**config.mk**
```make
export PLATFORM = asap7
export DESIGN_NAME = truth_table_sweeper
export DESIGN_NICKNAME = d
export VERILOG_FILES = /design/src/rtl/truth_table_pkg.sv /design/src/rtl/lut3_cell.sv /design/src/rtl/truth_table_sweeper.sv
export SDC_FILE = /design/constraint.sdc
export NUM_CORES = 1
export LEC_CHECK = 0
export ABC_AREA = 1
export BUFFER_PORTS_ARGS = -buffer_cell BUFx2_ASAP7_75t_R
export CAP_MARGIN = 20
export CORE_MARGIN = 2
export CORE_UTILIZATION = 40
export CORNER = WC
export CTS_CLUSTER_SIZE = 12
export DETAILED_ROUTE_END_ITERATION = 12
export MAX_ROUTING_LAYER = M5
export PLACE_DENSITY = 0.69
export SYNTH_ARGS = -nofsm -noshare
export SYNTH_HDL_FRONTEND = slang
export SYNTH_SLANG_ARGS = --single-unit
```
**constraint.sdc**
```tcl
# times in ps, capacitances in fF
create_clock -name clk -period 1160 [get_ports clk]
set_clock_uncertainty 5 [all_clocks]
set_input_delay 58 -clock clk [delete_from_list [all_inputs] [get_ports clk]]
set_output_delay 58 -clock clk [all_outputs]
set_load 2 [all_outputs]
```
**src/rtl/truth_table_pkg.sv**
```systemverilog
// Shared types and sizes for the truth-table sweeper and its golden-value LUT.
package truth_table_pkg;

    localparam int RULE_W      = 8;
    localparam int NUM_VECTORS = 8;
    localparam int IDX_W       = 3;

    typedef enum logic [2:0] {
        IDLE,
        DRIVE,
        SETTLE,
        SAMPLE,
        DONE
    } state_t;

endpackage

```
**src/rtl/lut3_cell.sv**
```systemverilog
// Combinational 3-input lookup: input index i selects rule[7-i], so the rule
// byte reads MSB-first as the truth table from {in1,in2,in3}=000 to 111.
module lut3_cell
    import truth_table_pkg::*;
(
    input  logic [RULE_W-1:0] rule_i,
    input  logic [IDX_W-1:0]  in_i,
    output logic              out_o
);

    // 7-i equals the bitwise complement of a 3-bit index
    always_comb begin
        out_o = rule_i[~in_i];
    end

endmodule

```
**src/rtl/truth_table_sweeper.sv**
```systemverilog
// Walks all eight input vectors of a 3-input logic block, captures its
// response, and compares it against a latched golden truth table.
module truth_table_sweeper
    import truth_table_pkg::*;
#(
    parameter int SETTLE_W = 8
) (
    input  logic                clk,
    input  logic                rst,
    input  logic                start,
    input  logic                abort,
    input  logic [RULE_W-1:0]   rule,
    input  logic [SETTLE_W-1:0] settle,
    output logic [IDX_W-1:0]    dut_in,
    input  logic                dut_out,
    output logic                busy,
    output logic                done,
    output logic [RULE_W-1:0]   captured,
    output logic                pass,
    output logic                fail_valid,
    output logic [IDX_W-1:0]    first_fail
);

    state_t              state_q;
    logic [RULE_W-1:0]   rule_q;
    logic [SETTLE_W-1:0] settle_q;
    logic [SETTLE_W-1:0] settleCnt_q;
    logic [IDX_W-1:0]    idx_q;
    logic                busy_q;
    logic                done_q;
    logic [RULE_W-1:0]   captured_q;
    logic                pass_q;
    logic                failValid_q;
    logic [IDX_W-1:0]    firstFail_q;
    logic                golden;

    lut3_cell u_golden (
        .rule_i (rule_q),
        .in_i   (idx_q),
        .out_o  (golden)
    );

    // A single sequential block owns the whole sweep; abort overrides any
    // non-idle state so a DONE cycle being aborted produces no done pulse.
    always_ff @(posedge clk) begin
        if (rst) begin
            state_q     <= IDLE;
            rule_q      <= '0;
            settle_q    <= '0;
            settleCnt_q <= '0;
            idx_q       <= '0;
            busy_q      <= 1'b0;
            done_q      <= 1'b0;
            captured_q  <= '0;
            pass_q      <= 1'b0;
            failValid_q <= 1'b0;
            firstFail_q <= '0;
        end else begin
            done_q <= 1'b0;
            if (state_q != IDLE && abort) begin
                state_q     <= IDLE;
                busy_q      <= 1'b0;
                pass_q      <= 1'b0;
                settleCnt_q <= '0;
            end else begin
                case (state_q)
                    IDLE: begin
                        if (start && !abort) begin
                            rule_q      <= rule;
                            settle_q    <= settle;
                            idx_q       <= '0;
                            captured_q  <= '0;
                            pass_q      <= 1'b0;
                            failValid_q <= 1'b0;
                            firstFail_q <= '0;
                            busy_q      <= 1'b1;
                            state_q     <= DRIVE;
                        end
                    end
                    DRIVE: begin
                        if (settle_q != '0) begin
                            settleCnt_q <= settle_q;
                            state_q     <= SETTLE;
                        end else begin
                            state_q     <= SAMPLE;
                        end
                    end
                    SETTLE: begin
                        settleCnt_q <= settleCnt_q - SETTLE_W'(1);
                        if (settleCnt_q == SETTLE_W'(1)) begin
                            state_q <= SAMPLE;
                        end
                    end
                    SAMPLE: begin
                        captured_q[~idx_q] <= dut_out;
                        if (dut_out != golden && !failValid_q) begin
                            failValid_q <= 1'b1;
                            firstFail_q <= idx_q;
                        end
                        if (idx_q == IDX_W'(NUM_VECTORS - 1)) begin
                            state_q <= DONE;
                        end else begin
                            idx_q   <= idx_q + IDX_W'(1);
                            state_q <= DRIVE;
                        end
                    end
                    DONE: begin
                        done_q  <= 1'b1;
                        pass_q  <= (captured_q == rule_q);
                        busy_q  <= 1'b0;
                        state_q <= IDLE;
                    end
                    default: begin
                        state_q <= IDLE;
                    end
                endcase
            end
        end
    end

    assign dut_in     = idx_q;
    assign busy       = busy_q;
    assign done       = done_q;
    assign captured   = captured_q;
    assign pass       = pass_q;
    assign fail_valid = failValid_q;
    assign first_fail = firstFail_q;

endmodule

```
**asap7_excerpts/config.mk**
```make
# Excerpt of asap7/config.mk
# The design's config.mk overrides what is set with ?=.
export DONT_USE_CELLS          = *x1p*_ASAP7* *xp*_ASAP7*
export DONT_USE_CELLS          += SDF* ICG*
export IO_PLACER_H             ?= M4
export IO_PLACER_V             ?= M5
export PLACE_DENSITY ?= 0.60
export MIN_ROUTING_LAYER       ?= M2
export MIN_CLK_ROUTING_LAYER   ?= M4
export MAX_ROUTING_LAYER       ?= M7
```
**asap7_excerpts/tech.lef**
```lef
# Excerpt of asap7/lef/asap7_tech_1x_201209.lef
LAYER M2
  TYPE ROUTING ;
  DIRECTION HORIZONTAL ;
  WIDTH 0.018 ;
  PITCH 0.045 0.036 ;
END M2
LAYER M3
  TYPE ROUTING ;
  DIRECTION VERTICAL ;
  PITCH 0.036 ;
  WIDTH 0.018 ;
END M3
LAYER M4
  TYPE ROUTING ;
  DIRECTION HORIZONTAL ;
  PITCH 0.048 ;
  WIDTH 0.024 ;
END M4
LAYER M5
  TYPE ROUTING ;
  DIRECTION VERTICAL ;
  PITCH 0.048 ;
  WIDTH 0.024 ;
END M5
LAYER M6
  TYPE ROUTING ;
  DIRECTION HORIZONTAL ;
  PITCH 0.064 ;
  WIDTH 0.032 ;
END M6
LAYER M7
  TYPE ROUTING ;
  DIRECTION VERTICAL ;
  PITCH 0.064 ;
  WIDTH 0.032 ;
  TYPE ROUTING ;
  DIRECTION VERTICAL ;
END M7
# Excerpt of asap7/lef/asap7sc7p5t_28_R_1x_220121a.lef
SITE asap7sc7p5t
  CLASS CORE ;
  SIZE 0.054 BY 0.270 ;
END asap7sc7p5t
```
**asap7_excerpts/setRC.tcl**
```tcl
# Excerpt of asap7/setRC.tcl
# kohm/um and fF/um, for estimates until the routed wires are extracted.
set_layer_rc -layer M2 -resistance 4.62311E-02 -capacitance 1.84542E-01
set_layer_rc -layer M3 -resistance 3.63251E-02 -capacitance 1.53955E-01
set_layer_rc -layer M4 -resistance 2.03083E-02 -capacitance 1.89434E-01
set_layer_rc -layer M5 -resistance 1.93005E-02 -capacitance 1.71593E-01
set_layer_rc -layer M6 -resistance 1.18619E-02 -capacitance 1.76146E-01
set_layer_rc -layer M7 -resistance 1.25311E-02 -capacitance 1.47030E-01
set_wire_rc -signal -resistance 3.23151E-02 -capacitance 1.73323E-01
set_wire_rc -clock -resistance 5.13971E-02 -capacitance 1.44549E-01
```
**asap7_excerpts/cells.lib**
```liberty
/* An excerpt, not the whole library; the values are those that the flow read. It holds, for a
   selection of cell families, the type with the most total area after synthesis (run 1). It also
   covers part of the worst setup path after synthesis (run 1). Some of that path's arcs have their
   delay table, with only the index points near the path's slews and loads. Units and nominal
   conditions, the same in each file, are given once. Everything else is left out. */
/* asap7/lib/NLDM/asap7sc7p5t_AO_RVT_SS_nldm_211120.lib.gz */
library (asap7sc7p5t_AO_RVT_SS_nldm_211120) {
  delay_model : table_lookup;
  capacitive_load_unit (1,ff);
  leakage_power_unit : "1pW";
  time_unit : "1ps";
  voltage_unit : "1V";
  nom_temperature : 100;
  nom_voltage : 0.63;
  operating_conditions (PVT_0P63V_100C) {
    process : 1;
    temperature : 100;
    voltage : 0.63;
  }
  lu_table_template (delay_template_7x7_x1) {
    variable_1 : input_net_transition;
    variable_2 : total_output_net_capacitance;
  }
  cell (AO21x1_ASAP7_75t_R) {
    area : 0.08748;
    pin (Y) {
      direction : output;
      function : "(A1 * A2) + (B)";
      timing () {
        related_pin : "A1";
        timing_sense : positive_unate;
        timing_type : combinational;
        cell_fall (delay_template_7x7_x1) {
          index_1 ("20, 40");
          index_2 ("0.72, 1.44, 2.88");
          values ( \
            "33.9511, 38.566, 46.5066", \
            "39.9389, 44.5827, 52.5318" \
          );
        }
      }
    }
    pin (A1) {
      direction : input;
      capacitance : 0.514506;
    }
    pin (A2) {
      direction : input;
      capacitance : 0.528252;
    }
    pin (B) {
      direction : input;
      capacitance : 0.529141;
    }
  }
  cell (AOI21x1_ASAP7_75t_R) {
    area : 0.11664;
    leakage_power () {
      value : 1808.77;
    }
    pin (Y) {
      direction : output;
      function : "(!A1 * !B) + (!A2 * !B)";
    }
    pin (A1) {
      direction : input;
      capacitance : 1.02945;
    }
    pin (A2) {
      direction : input;
      capacitance : 0.885352;
    }
    pin (B) {
      direction : input;
      capacitance : 1.06635;
    }
  }
}
/* asap7/lib/NLDM/asap7sc7p5t_INVBUF_RVT_SS_nldm_220122.lib.gz */
library (asap7sc7p5t_INVBUF_RVT_SS_nldm_211120) {
  lu_table_template (delay_template_7x7_x1) {
    variable_1 : input_net_transition;
    variable_2 : total_output_net_capacitance;
  }
  cell (BUFx6f_ASAP7_75t_R) {
    area : 0.1458;
    pin (Y) {
      direction : output;
      function : "A";
      timing () {
        related_pin : "A";
        timing_sense : positive_unate;
        timing_type : combinational;
        cell_fall (delay_template_7x7_x1) {
          index_1 ("10, 20, 40");
          index_2 ("5.76, 11.52");
          values ( \
            "28.6431, 34.2268", \
            "32.1925, 37.8381", \
            "39.0962, 44.7122" \
          );
        }
      }
    }
    pin (A) {
      direction : input;
      capacitance : 1.11924;
    }
  }
}
/* asap7/lib/NLDM/asap7sc7p5t_OA_RVT_SS_nldm_211120.lib.gz */
library (asap7sc7p5t_OA_RVT_SS_nldm_211120) {
  cell (OA21x2_ASAP7_75t_R) {
    area : 0.10206;
    leakage_power () {
      value : 2495.68;
    }
    pin (Y) {
      direction : output;
      function : "(A1 * B) + (A2 * B)";
    }
    pin (A1) {
      direction : input;
      capacitance : 0.513005;
    }
    pin (A2) {
      direction : input;
      capacitance : 0.542924;
    }
    pin (B) {
      direction : input;
      capacitance : 0.531608;
    }
  }
}
/* asap7/lib/NLDM/asap7sc7p5t_SEQ_RVT_SS_nldm_220123.lib */
library (asap7sc7p5t_SEQ_RVT_SS_nldm_220123) {
  lu_table_template (delay_template_7x7) {
    variable_1 : input_net_transition;
    variable_2 : total_output_net_capacitance;
  }
  cell (DFFHQNx1_ASAP7_75t_R) {
    area : 0.2916;
    leakage_power () {
      value : 3148.24;
    }
    pin (QN) {
      direction : output;
      function : "IQN";
      timing () {
        related_pin : "CLK";
        timing_sense : non_unate;
        timing_type : rising_edge;
        cell_rise (delay_template_7x7) {
          index_1 ("5, 10");
          index_2 ("2.88, 5.76");
          values ( \
            "89.0468, 110.158", \
            "90.8545, 111.962" \
          );
        }
      }
    }
    pin (CLK) {
      direction : input;
      capacitance : 0.446638;
    }
    pin (D) {
      direction : input;
      capacitance : 0.524726;
    }
    ff (IQN,IQNN) {
      clocked_on : "CLK";
      next_state : "!D";
    }
  }
}
/* asap7/lib/NLDM/asap7sc7p5t_SIMPLE_RVT_SS_nldm_211120.lib.gz */
library (asap7sc7p5t_SIMPLE_RVT_SS_nldm_211120) {
  lu_table_template (delay_template_7x7_x1) {
    variable_1 : input_net_transition;
    variable_2 : total_output_net_capacitance;
  }
  cell (AND3x1_ASAP7_75t_R) {
    area : 0.08748;
    pin (Y) {
      direction : output;
      function : "(A * B * C)";
      timing () {
        related_pin : "A";
        timing_sense : positive_unate;
        timing_type : combinational;
        cell_fall (delay_template_7x7_x1) {
          index_1 ("10, 20, 40");
          index_2 ("0.72, 1.44, 2.88");
          values ( \
            "22.1466, 26.0418, 33.3103", \
            "25.5733, 29.5653, 36.8528", \
            "31.5268, 35.6471, 42.928" \
          );
        }
      }
    }
    pin (A) {
      direction : input;
      capacitance : 0.548668;
    }
    pin (B) {
      direction : input;
      capacitance : 0.511133;
    }
    pin (C) {
      direction : input;
      capacitance : 0.510343;
    }
  }
  cell (NAND2x1_ASAP7_75t_R) {
    area : 0.08748;
    leakage_power () {
      value : 1019.9;
    }
    pin (Y) {
      direction : output;
      function : "(!A) + (!B)";
    }
    pin (A) {
      direction : input;
      capacitance : 0.924899;
    }
    pin (B) {
      direction : input;
      capacitance : 0.924444;
    }
  }
  cell (NOR2x1_ASAP7_75t_R) {
    area : 0.08748;
    leakage_power () {
      value : 1352.53;
    }
    pin (Y) {
      direction : output;
      function : "(!A * !B)";
    }
    pin (A) {
      direction : input;
      capacitance : 0.940205;
    }
    pin (B) {
      direction : input;
      capacitance : 0.955654;
    }
  }
  cell (NOR2x2_ASAP7_75t_R) {
    area : 0.1458;
    pin (Y) {
      direction : output;
      function : "(!A * !B)";
      timing () {
        related_pin : "B";
        timing_sense : negative_unate;
        timing_type : combinational;
        cell_rise (delay_template_7x7_x1) {
          index_1 ("20, 40, 80");
          index_2 ("1.44, 2.88");
          values ( \
            "16.6781, 21.4803", \
            "20.7427, 27.0768", \
            "25.6614, 34.1829" \
          );
        }
      }
    }
    pin (A) {
      direction : input;
      capacitance : 1.81013;
    }
    pin (B) {
      direction : input;
      capacitance : 1.92722;
    }
  }
}
```
# ---- Word-level counts from Yosys, hierarchy flattened
# Cells that the tools add are included.
dict set report totals {
  regBits 45
  latchBits 0
  ram_bits 0
  mem_bits_ro 0
  in_bits 21
  output_inout_bits 18
  elab_cells 76
  memories 0
}
dict set report op_classes {
  addsub 2
  multipliers 0
  div 0
  order_cmp 2
  eq_ne 13
  shifts 0
  muxes 26
  n_bitwise 2
  n_reduce_logical 20
}
# operator count
set op_table {}
lappend op_table {{case mux 8 bit (2 select lines)} 2}
lappend op_table {{2-to-1 mux 3 bit} 6}
lappend op_table {{2-to-1 mux 8 bit} 2}
lappend op_table {{case mux 3 bit (2 select lines)} 2}
lappend op_table {{case mux 3 bit (4 select lines)} 1}
lappend op_table {{inequality test 2 bit (second input constant)} 5}
lappend op_table {{bitwise mux 8 bit} 1}
lappend op_table {{== test 8 x 1 -> 1 bit (second input constant)} 1}
lappend op_table {{== test 8 bit} 1}
lappend op_table {{AND reduction 4 bit} 2}
lappend op_table {{nonzero test 8 bit} 1}
lappend op_table {{subtractor 8 x 1 -> 8 bit (second input constant)} 1}
lappend op_table {{2-to-1 mux 1 bit} 7}
lappend op_table {{== test 3 x 2 -> 1 bit (second input constant)} 2}
lappend op_table {{== test 3 bit (second input constant)} 2}
lappend op_table {{case mux 1 bit (2 select lines)} 3}
lappend op_table {{AND reduction 2 bit} 3}
lappend op_table {{AND reduction 3 bit} 2}
lappend op_table {{nonzero test 2 bit} 3}
lappend op_table {{logical AND 1 bit} 4}
lappend op_table {{less-than comparator 3 x 4 -> 1 bit (second input constant)} 1}
lappend op_table {{adder 3 x 1 -> 3 bit (second input constant)} 1}
lappend op_table {{binary-select mux 1 bit (select 3 bit)} 1}
lappend op_table {{demux 1 bit (select 3 bit)} 1}
lappend op_table {{9 further kinds} 10}

# ---- Logic depth before layout (Yosys ltp)
# Gate-level depths: netlist (run 1).
dict set report depth {
  word_depth 7
  ltp_mapped 10
  depth_no_buf 9
}

# ---- By module
# From an unflattened synthesis (run 1), not the netlist that was laid out.
dict set report hier_totals {
  hier_cells 351
  area_unflattened_um2 41.772
}
# mod n_inst cells_per_inst area_per_inst_um2 seq_area_each_um2
set by_module_without_submodules {}
lappend by_module_without_submodules {truth_table_sweeper 1 333 40.051 13.122}
lappend by_module_without_submodules {lut3_cell 1 18 1.720 0.000}

# ---- Least setup slack after synthesis (run 1)
# OpenSTA, ideal clock, no wires.
dict set report synth_path {
  kind {reg2reg}
  from {reg state_q[1]}
  to {reg settleCnt_q[4]}
  setup_time_ps 29.1
  arrival_time_ps 360.2
  required_time_ps 1125.9
  slack_ps 765.7
  stages_incl_launch_ff 9
  path_buffers 1
  synth_period_minus_slack_ps 394.3
  cell_sequence {DFFHQNx1 -> INVx2 -> AND3x1 -> BUFx6f -> INVx2 -> NOR2x1 -> OR3x1 -> AO21x1 -> NOR2x2}
}
dict set report synth_between {
  elab_chain_cells 3
  word_cells_on_any_way 9
  classes_between {eq/ne (3); mux (1); reduce/logical (5)}
}
# element line
set synth_rtl {}
lappend synth_rtl {{from (decl)} truth_table_sweeper.sv:24} ;# state_t state_q;
lappend synth_rtl {{from (signal assigned)} truth_table_sweeper.sv:47} ;# state_q <= IDLE;
lappend synth_rtl {{from (signal assigned)} truth_table_sweeper.sv:61} ;# state_q <= IDLE;
lappend synth_rtl {{from (signal assigned)} truth_table_sweeper.sv:77} ;# state_q <= DRIVE;
lappend synth_rtl {{== test 3 x 1 -> 1 bit (tied with other cells)} truth_table_sweeper.sv:66} ;# case (state_q)
lappend synth_rtl {{inequality test 2 bit (no line) (tied with other cells)} --}
lappend synth_rtl {{AND reduction 2 bit (no line) or OR reduction 2 bit (tied branches)} --}
lappend synth_rtl {{to (signal assigned)} truth_table_sweeper.sv:82} ;# settleCnt_q <= settle_q;
lappend synth_rtl {{to (signal assigned)} truth_table_sweeper.sv:89} ;# settleCnt_q <= settleCnt_q - SETTLE_W'(1);
lappend synth_rtl {{to (decl)} truth_table_sweeper.sv:27} ;# logic [SETTLE_W-1:0] settleCnt_q;
# Parallel ways exist; a longest one is shown, timed or not.
# A chain may end at the register's enable or synchronous reset.

# ---- Worst setup path after layout (run 1)
dict set report layout_path {
  from {reg state_q[0]}
  to {reg captured_q[6], in the netlist captured[6]}
}
dict set report layout_between {
  elab_chain_cells 4
  word_cells_on_any_way 9
  classes_between {eq/ne (2); mux (1); bitwise (1); reduce/logical (5)}
}
# element line
set layout_rtl {}
lappend layout_rtl {{parallel branches: the longest is 4 deep, another holds == test 3 x 2 -> 1 bit} --}
lappend layout_rtl {{to (signal, indexed assignment)} truth_table_sweeper.sv:95} ;# captured_q[~idx_q] <= dut_out;
lappend layout_rtl {{to (decl)} truth_table_sweeper.sv:31} ;# logic [RULE_W-1:0] captured_q;
# Several ways; the timed one is not identified.

# ---- Cells and area after synthesis (run 1), for the excerpt's cell types
# cell count area_um2
set synth_cell_usage {}
lappend synth_cell_usage {DFFHQNx1 45 13.122}
lappend synth_cell_usage {NAND2x1 40 3.499}
lappend synth_cell_usage {AOI21x1 23 2.683}
lappend synth_cell_usage {OA21x2 20 2.041}
lappend synth_cell_usage {NOR2x1 23 2.012}
lappend synth_cell_usage {AND3x1 16 1.400}
lappend synth_cell_usage {AO21x1 15 1.312}
lappend synth_cell_usage {BUFx6f 5 0.729}
lappend synth_cell_usage {NOR2x2 3 0.437}
lappend synth_cell_usage {{other types (25)} 140 12.626}
lappend synth_cell_usage {{all cells} 330 39.862}

# ---- Worst setup path after synthesis (run 1), arc by arc
# OpenSTA, ideal clock, no wires.
dict set report synth_path_start {
  kind {reg2reg}
  launch_clk_at_ps 0.0
}
# cell pins edges input_slew_ps load_cap_fF cell_delay_ps
set synth_path_arcs {}
lappend synth_path_arcs {DFFHQNx1 {CLK to QN} {rise to rise} 0.0 3.76 93.7}
lappend synth_path_arcs {INVx2 {A to Y} {rise to fall} 70.6 1.58 22.4}
lappend synth_path_arcs {AND3x1 {A to Y} {fall to fall} 23.7 1.12 28.9}
lappend synth_path_arcs {BUFx6f {A to Y} {fall to fall} 17.9 8.73 34.4}
lappend synth_path_arcs {INVx2 {A to Y} {fall to rise} 21.9 7.14 33.8}
lappend synth_path_arcs {NOR2x1 {A to Y} {rise to fall} 53.9 0.88 27.9}
lappend synth_path_arcs {OR3x1 {C to Y} {fall to fall} 26.5 2.35 58.7}
lappend synth_path_arcs {AO21x1 {A1 to Y} {fall to fall} 34.9 1.92 45.7}
lappend synth_path_arcs {NOR2x2 {B to Y} {fall to rise} 27.2 0.52 14.7}
dict set report synth_path_end {
  arrival_time_ps 360.2
  required_time_ps 1125.9
  slack_ps 765.7
}

==> impl_metrics.yaml, run 1 <==
clocking:
  cts_tree: "done"
  cts_made_buffers: 5
  clock-sinks: 45
  worst_setup_hold_path_clk_slew_ps: 59
  cts_setup_buffers: 0
  htree_levels: 2
  clockBufferDepth: 2
  clk_latency_ps: 83
  clock-root-buffer: "BUFx2"
cells_and_area:
  drive_gt1_share_pct: 33.5
  finish.instance_area_um2: 43.4
  syn2layout_area_growth_pct: 8.96
  final_cell_mix: "BUFx2, DFFHQNx1, NAND2x1"
  fillers: 512
  final_common_cell: "BUFx2"
  nNetsFinal: 376
  antenna_cells: 0
grt:
  grt_pass1_vias: 2701
  grt_max_degree: 36
  grt_usage_pct: 6.42
  grt-ovfl-total: 0
  grt_pass1_wl_um: 1260
routing:
  route.detailed.drc: 0
  num_vias: 2799
  vias_per_cell: 6.56
  drt_pass1_iterations: 4
  wl_per_cell_um: 1.84
  first_iter_violations: 51
  drt_wl_total_um: 785
  final_antenna_net_count: 0
placement:
  dpl-instance-area_um2: 42.7
  dp_hpwl_um: 617
  io_buffers: 38
  gp_congestion: 0.560
logic_synthesis:
  seq_area_frac_synth_pct: 32.9
  yosys.area.top_type: "DFFHQNx1"
  synth_top_area_share_pct: 32.9
  synth_warnings: 1
  syn_area_per_cell_um2: 0.121
  ys_types: 34
  syn_inst: 330
  synthFlopType: "DFFHQNx1"
  syn-cell-area_um2: 39.9
  syn_nets: 351
  ys_ff_latch: 45
  ys_async_sr_fraction_pct: 0
  synth_top_cells_by_area: "DFFHQNx1, NAND2x1, AOI21x1"
hold_path:
  whs_path_depth: 2
  holdCritPathClass: "in2reg"
  min_to: "rule_q[4]$_SDFFE_PP0P_"
  hold_path_startpoint: "rule[4]"
power_and_ir_drop:
  p_comb_share_pct: 39.9
  switching_share_pct: 36.7
  p_leak_nw: 526
  power_frac_seq_pct: 45.2
  p_int_mw: 0.0687
  clock_power_share_pct: 14.9
  ir_worst_vdd_mv: 0.923
  switchingPower_mw: 0.0402
  power_density_nw_per_um2: 2520
timing:
  timing.fmax_ghz: 1.81
  post-route-period-util_pct: 47.6
  slew_violations: 0
  grt_setup_unrepaired: "false"
  worst_slew_pin_slew_ps: 234
  slew-limit-headroom_pct: 26.8
  post-route-min-period_ps: 552
  setup_viol: 0
  tns_ps: 0
  hold_slack_ps: 11.1
  hold_violations: 0
setup_path:
  rr_endpoint: "captured[6]$_SDFFE_PP0P_"
  critical_path.max_fanout: 35
  path_class: "reg2reg"
  r2r-start: "state_q[0]$_SDFFE_PP0P_"
  ff2ff_path_depth: 6
  required_ps: 1216
  crit_arrival_ps: 608
  reg2reg_slack_ps: 608
  crit_path_start_kind: "flop"
  end_kind: "flop"
floorplan:
  dieArea_um2: 195
  die_y_um: 14.0
  core-area_um2: 96.1
  start_util_pct: 41.5
  rows: 36
  die_w_um: 14.0
  ios: 39
status:
  status: "complete, no violations"
flow_run:
  drv_cap: 0
-- worst max-delay path: stages (launching register included) --
cell	delay, ps
DFFHQNx1	121
AND3x1	52
NAND2x2	101
INVx1	126
AOI21x1	50
AO21x1	36
AND3x1	36
-- power groups by stage --
stage / logic, mW / registers, mW / clock network, mW
after floorplan: 0.0413 / 0.0498 / 0
after global placement: 0.0432 / 0.0510 / 0
final: 0.0437 / 0.0495 / 0.0163
after global routing: 0.0459 / 0.0499 / 0.0177
after detailed placement: 0.0436 / 0.0511 / 0
after CTS: 0.0438 / 0.0495 / 0.0165
-- cells in the mapped netlist, types with 3 or more instances --
| cell type | count |
|---|---|
| BUFx6f | 5 |
| AND4x1 | 3 |
| XNOR2x2 | 5 |
| OA21x2 | 20 |
| NOR2x2 | 3 |
| OR5x2 | 3 |
| DFFHQNx1 | 45 |
| INVx1 | 38 |
| INVx2 | 8 |
| NAND3x1 | 3 |
| NOR2x1 | 23 |
| AND2x2 | 13 |
| AO21x1 | 15 |
| AOI21x1 | 23 |
| AO32x1 | 4 |
| XOR2x2 | 3 |
| NAND2x2 | 4 |
| OA211x2 | 9 |
| BUFx2 | 16 |
| NAND2x1 | 40 |
| OAI21x1 | 12 |
| AND3x1 | 16 |
| OR3x1 | 6 |
-- cell type report --
type	instances	area [um^2]	share of cell area (%)
tap	72	2.10	4.83
clock buffer	7	0.554	1.28
inverter	47	2.20	5.07
sequential	45	13.1	30.2
multi-input combinational	215	22.5	51.7
timing repair buffer	41	2.99	6.88
-- flip-flops by register name, indices dropped and copies added (netlist names) --
register,cells
settleCnt_q,8
settle_q,8
done,1
rule_q,8
dut_in,3
state_q,3
busy,1
captured,8
pass,1
fail_valid,1
first_fail,3
-- worst max-delay path by stage --
stage                                             end  cells after the start  slack [ps]                     from
final                        captured[6]$_SDFFE_PP0P_                      6         608  state_q[0]$_SDFFE_PP0P_
after global routing         captured[6]$_SDFFE_PP0P_                      6         583  state_q[0]$_SDFFE_PP0P_
after CTS                    captured[6]$_SDFFE_PP0P_                      6         608  state_q[0]$_SDFFE_PP0P_
after detailed placement     captured[6]$_SDFFE_PP0P_                      6         616  state_q[0]$_SDFFE_PP0P_
after global placement       captured[6]$_SDFFE_PP0P_                      6         634  state_q[0]$_SDFFE_PP0P_
after floorplan           settleCnt_q[4]$_SDFFE_PP0P_                      8         766  state_q[1]$_SDFFE_PP0P_
-- stage by stage --
stage	instances	total power, mW	setup WS [ps]	util [%]
6_report	427	0.109	608	45.2
5_1_grt	427	0.113	583	45.2
4_1_cts	426	0.110	608	45.1
3_5_place_dp	418	0.0948	616	44.5
3_3_place_gp	418	0.0943	634	44.5
2_1_floorplan	330	0.0911	766	-
-- what timing repair did --
action / 4_1_cts / 5_1_grt
hold buffers: 1 / 1
hold endpoints to repair: 4 / 1
gates resized for setup: 0 / 0
endpoints found under the setup margin: 0 / 0
-- metal layers --
layer | vias up | global-route usage, % | routed length [um]
M7 | - | - | 0
M4 | 33 | 2.06 | 65
M6 | 0 | - | 0
M3 | 122 | 9.80 | 379
M5 | 0 | 2.21 | 51
M2 | 1516 | 9.97 | 289
M1 | 1128 | - | -
-- kinds of logic (layout without fill, tap and decap cells) --
group           count (synthesis)  count (layout)  share of synthesized area (%)
simple gates                  120             120                           29.0
compound gates                 87              87                           24.1
buf+inv                        70              95                           10.7
flops                          45              45                           32.9
xor+xnor                        8               8                           3.22
No activity file was read; power rests on OpenSTA's default activity.
==> run 2: changes to the inputs <==
==> constraint.sdc (replaced) <==
# times in ps, capacitances in fF
create_clock -name clk -period 550 [get_ports clk]
set_clock_uncertainty 5 [all_clocks]
set_input_delay 27.5 -clock clk [delete_from_list [all_inputs] [get_ports clk]]
set_output_delay 27.5 -clock clk [all_outputs]
set_load 2 [all_outputs]
==> run 2 against run 1 <==
Register-to-register slack got worse by 520 ps. Non-clock buffer count up 26. Core utilization is 2.0 points higher. Cell area rose by 4.4%. Die area unchanged. Critical path depth increased by 1. Clock power rose by 110%. Sequential cell count is the same. Global-route usage rose by 0.24 points. Final cell count up 6.1%. Sequential power increased by 110%. Combinational power grew 120%. Critical path type unchanged. Critical endpoint is now settleCnt_q[6]$_SDFFE_PP0P_.
==> impl_metrics.yaml, run 2 (same netlist as run 1, synthesis figures left out) <==
timing:
  slew-limit-headroom_pct: 51.3
  hold_violations: 0
  grt_setup_unrepaired: "false"
  slew_violations: 0
  timing.fmax_ghz: 2.14
  fin_ws_ps: 82.6
  post-route-period-util_pct: 85.0
  post-route-min-period_ps: 467
  tns_ps: 0
  setup_viol: 0
  worst_slew_pin_slew_ps: 156
cells_and_area:
  final_common_cell: "BUFx2"
  syn2layout_area_growth_pct: 13.7
  antenna_cells: 0
  final_cells: 453
  nNetsFinal: 402
  final_cell_mix: "BUFx2, DFFHQNx1, NAND2x1"
  drive_gt1_share_pct: 38.1
grt:
  grt_pass1_vias: 2800
  grt_max_degree: 27
  grt-ovfl-total: 0
  grt_pass1_wl_um: 1310
  grt_usage_pct: 6.66
setup_path:
  crit_chain: "INVx2 -> AND3x1 -> NOR2x2 -> NOR2x2 -> INVx2 -> OR3x1 -> AOI21x1"
  end_kind: "flop"
  critical_path.max_fanout: 10
  crit_arrival_ps: 529
  slowest_delay_ps: 116
  required_ps: 612
  reg2reg_slack_ps: 83
  crit_slowest_cell: "DFFHQNx1"
  crit_path_start_kind: "flop"
  path_class: "reg2reg"
power_and_ir_drop:
  ir_worst_vdd_mv: 2.26
  p_int_mw: 0.147
  p_leak_nw: 554
  power_frac_seq_pct: 44.5
  switching_share_pct: 37.0
  power_density_nw_per_um2: 5150
  p_comb_share_pct: 40.7
  clock_power_share_pct: 14.9
  switchingPower_mw: 0.0863
routing:
  drt_wl_total_um: 823
  wl_per_cell_um: 1.82
  vias_per_cell: 6.31
  final_antenna_net_count: 0
  num_vias: 2857
  drt_pass1_iterations: 2
  route.detailed.drc: 0
  first_iter_violations: 62
clocking:
  cts_made_buffers: 5
  worst_setup_hold_path_clk_slew_ps: 60
  cts.repair.resized: 0
  cts_tree: "done"
  clk_latency_ps: 83
  clock-root-buffer: "BUFx2"
  clockBufferDepth: 2
  clock-sinks: 45
  htree_levels: 2
floorplan:
  start_util_pct: 41.5
  dieArea_um2: 195
  die_y_um: 14.0
  ios: 39
  core-area_um2: 96.1
  die_w_um: 14.0
  rows: 36
flow_run:
  drv_cap: 0
placement:
  io_buffers: 38
  dp_hpwl_um: 644
  gp_congestion: 0.596
  dp_cells: 425
  post-place-ws_ps: 89.3
hold_path:
  holdCritPathClass: "in2reg"
status:
  status: "complete, no violations"
[run 2: cell types whose count changed in the layout (fill, tap and decap cells not counted)]
cell   previous run  this run
BUFx2            47        73
[run 2: power by group through the flow]
stage | clock, mW | sequential (mW) | combinational [mW]
2_1_floorplan | 0 | 0.105 | 0.0866
3_3_place_gp | 0 | 0.107 | 0.0924
3_5_place_dp | 0 | 0.107 | 0.0925
4_1_cts | 0.0353 | 0.104 | 0.0949
5_1_grt | 0.0373 | 0.105 | 0.0998
6_report | 0.0348 | 0.104 | 0.0949
[run 2: worst max-delay path: cells and delay by family, from the launching register on]
family	cells	cell delay (ps)
DFF	1	116
buffers and inverters	2	61
and+or+nand+nor	4	249
AOI/OAI and AO/OA	1	19
[run 2: layer usage]
| layer | vias to the layer above | wire length, um | track usage, % |
|---|---|---|---|
| M5 | 0 | 42 | 1.76 |
| M4 | 33 | 63 | 1.94 |
| M2 | 1513 | 294 | 9.88 |
| M7 | - | 0 | - |
| M1 | 1180 | - | - |
| M3 | 131 | 423 | 11.1 |
| M6 | 0 | 0 | - |
[run 2: final cells by class]
type / instances / area (um^2)
fill: 540 / 50.7
multi-input combinational: 215 / 22.5
sequential: 45 / 13.1
timing repair buffer: 67 / 4.88
inverter: 47 / 2.20
tap: 72 / 2.10
clock buffer: 7 / 0.554
[run 2: what timing repair did]
action | in CTS | in global routing
hold buffers | 21 | 0
hold endpoints to repair | 23 | 0
setup buffers | 0 | 0
[run 2: path summary, 6_finish.rpt]
path / startpoint / end / cells past startpoint
min: settle[6] / settle_q[6]$_SDFFE_PP0P_ / 3
max: state_q[1]$_SDFFE_PP0P_ / settleCnt_q[6]$_SDFFE_PP0P_ / 7
min reg2reg: settleCnt_q[5]$_SDFFE_PP0P_ / settleCnt_q[5]$_SDFFE_PP0P_ / 1
max reg2reg: state_q[1]$_SDFFE_PP0P_ / settleCnt_q[6]$_SDFFE_PP0P_ / 7
[run 2: stage by stage]
stage	util, %	cell area [um^2]	hold WS, ps	total power [mW]
finish	47.2	45.3	5.63	0.234
global route	47.2	45.3	0.732	0.242
CTS	47.2	45.3	4.61	0.234
detailed placement	45.0	43.2	69.3	0.200
global placement	45.0	43.2	68.2	0.200
floorplan	-	39.9	39.9	0.192
==> run 3: changes to the inputs <==
--- a/config.mk
+++ b/config.mk
@@ -14,7 +14,7 @@
 export CTS_CLUSTER_SIZE = 12
 export DETAILED_ROUTE_END_ITERATION = 12
 export MAX_ROUTING_LAYER = M5
-export PLACE_DENSITY = 0.69
+export PLACE_DENSITY = 0.72
 export SYNTH_ARGS = -nofsm -noshare
 export SYNTH_HDL_FRONTEND = slang
 export SYNTH_SLANG_ARGS = --single-unit
==> constraint.sdc (replaced) <==
# times in ps, capacitances in fF
create_clock -name clk -period 390 [get_ports clk]
set_clock_uncertainty 5 [all_clocks]
set_input_delay 19.5 -clock clk [delete_from_list [all_inputs] [get_ports clk]]
set_output_delay 19.5 -clock clk [all_outputs]
set_load 2 [all_outputs]
==> run 3 against run 2 <==
The run now ends with negative setup slack unresolved. Highest routed layer unchanged. Combinational power increased by 71%. Clock power increased by 140%. Count of clock-buffer cells in the layout is 1 higher. Critical endpoint unchanged. Final cell count grew 12%. Fmax is 20% higher. Sequential share of layout area down 3.1 points. Global-route usage up 0.34 points. Via count up 10%.
==> impl_metrics.yaml, run 3 (same netlist as run 1, synthesis figures left out) <==
status:
  status: "complete, but fails checks"
  violations: "negative setup slack"
cells_and_area:
  final_common_cell: "BUFx2"
  finish.instance_area_um2: 50.7
  utilization_pct: 52.8
  final_cell_mix: "BUFx2, DFFHQNx1, NAND2x1"
  nNetsFinal: 457
  syn2layout_area_growth_pct: 27.2
  antenna_cells: 0
  drive_gt1_share_pct: 47.8
  final_cells: 509
placement:
  io_buffers: 38
  dp_cells: 452
  gp_congestion: 0.605
  dpl-instance-area_um2: 45.6
  dp_hpwl_um: 648
  post-place-ws_ps: -0.872
power_and_ir_drop:
  p_leak_nw: 668
  ir_worst_vdd_mv: 3.66
  power_density_nw_per_um2: 7660
  power_mw: 0.389
timing:
  setup_viol: 1
  slew_violations: 0
  worst_slew_pin_slew_ps: 133
  slew-limit-headroom_pct: 58.4
  hold_violations: 0
  post-route-min-period_ps: 391
  tns_ps: -0.946
  fin_ws_ps: -0.946
  post-route-period-util_pct: 100
  hold_slack_ps: 6.68
  grt_setup_unrepaired: "true"
  timing.fmax_ghz: 2.56
setup_path:
  slowest_delay_ps: 106
  crit_slowest_cell: "DFFHQNx1"
  crit_arrival_ps: 450
  crit_chain: "BUFx3 -> AND3x1 -> BUFx3 -> NOR2x2 -> NOR2x2 -> INVx3 -> OR3x1 -> AOI21x1"
  required_ps: 449
  critical_path.max_fanout: 5
  crit_buf_inv: 3
  crit_path_start_kind: "flop"
  end_kind: "flop"
  cp_top_family: "simple AND/OR/NAND/NOR gates"
  path_class: "reg2reg"
grt:
  grt_pass1_vias: 2991
  grt_usage_pct: 7.00
  grt_max_degree: 26
  grt-ovfl-total: 0
  grt_pass1_wl_um: 1380
routing:
  drt_pass1_iterations: 2
  route.detailed.drc: 0
  final_antenna_net_count: 0
  first_iter_violations: 68
  wl_per_cell_um: 1.69
  vias_per_cell: 6.19
  num_vias: 3150
  drt_wl_total_um: 859
hold_path:
  holdCritPathClass: "in2reg"
floorplan:
  die_y_um: 14.0
  ios: 39
  dieArea_um2: 195
  start_util_pct: 41.5
  die_w_um: 14.0
  rows: 36
  core-area_um2: 96.1
clocking:
  clock-sinks: 45
  cts_made_buffers: 5
  clockBufferDepth: 2
  htree_levels: 2
  clk_latency_ps: 88
  worst_setup_hold_path_clk_slew_ps: 70
  clock-root-buffer: "BUFx2"
  cts_tree: "done"
flow_run:
  drv_cap: 0
-- run 3: per-layer routing --
layer,vias up,GRT usage [%],wire length (um)
M1,1291,-,-
M2,1682,10.5,308
M3,148,11.4,441
M4,29,2.24,71
M5,0,1.88,38
M6,0,-,0
M7,-,-,0
-- run 3: where the power goes --
group	total (mW)	internal, mW	switching (mW)
registers	0.143	0.131	0.0115
clock network	0.0843	0.0473	0.0370
logic	0.162	0.0782	0.0831
total	0.389	0.256	0.132
-- run 3: worst paths after layout --
kind	startpoint	to	slack, ps	cells past startpoint
worst max-delay path	state_q[1]$_SDFFE_PP0P_	settleCnt_q[6]$_SDFFE_PP0P_	-0.9	8
worst min-delay path	rst	dut_in[1]$_SDFFE_PP0P_	7	5
worst max register to register	state_q[1]$_SDFFE_PP0P_	settleCnt_q[6]$_SDFFE_PP0P_	-0.9	8
worst min register to register	settleCnt_q[5]$_SDFFE_PP0P_	settleCnt_q[5]$_SDFFE_PP0P_	80	1
-- run 3: repair_timing --
| action | 4_1_cts | 5_1_grt |
|---|---|---|
| endpoints found under the setup margin | 20 | 15 |
| pin swaps | 5 | 3 |
| hold buffers | 34 | 6 |
| resized for setup | 9 | 7 |
| setup buffers | 6 | 3 |
| endpoints found under the hold margin | 25 | 6 |
-- run 3: final cells by class --
cell class	instances	area, um^2
Sequential cell	45	13.1
Inverter	47	2.29
Multi-Input combinational cell	215	22.6
Timing Repair Buffer	122	9.36
Fill cell	516	45.3
Clock buffer	8	1.21
Tap cell	72	2.10
-- run 3: worst reg2reg max path, delay by kind of cell, from the launching register on --
family,cells,stage delay (ps)
flops,1,106
buf+inv,3,93
simple gates,4,144
compound gates,1,19
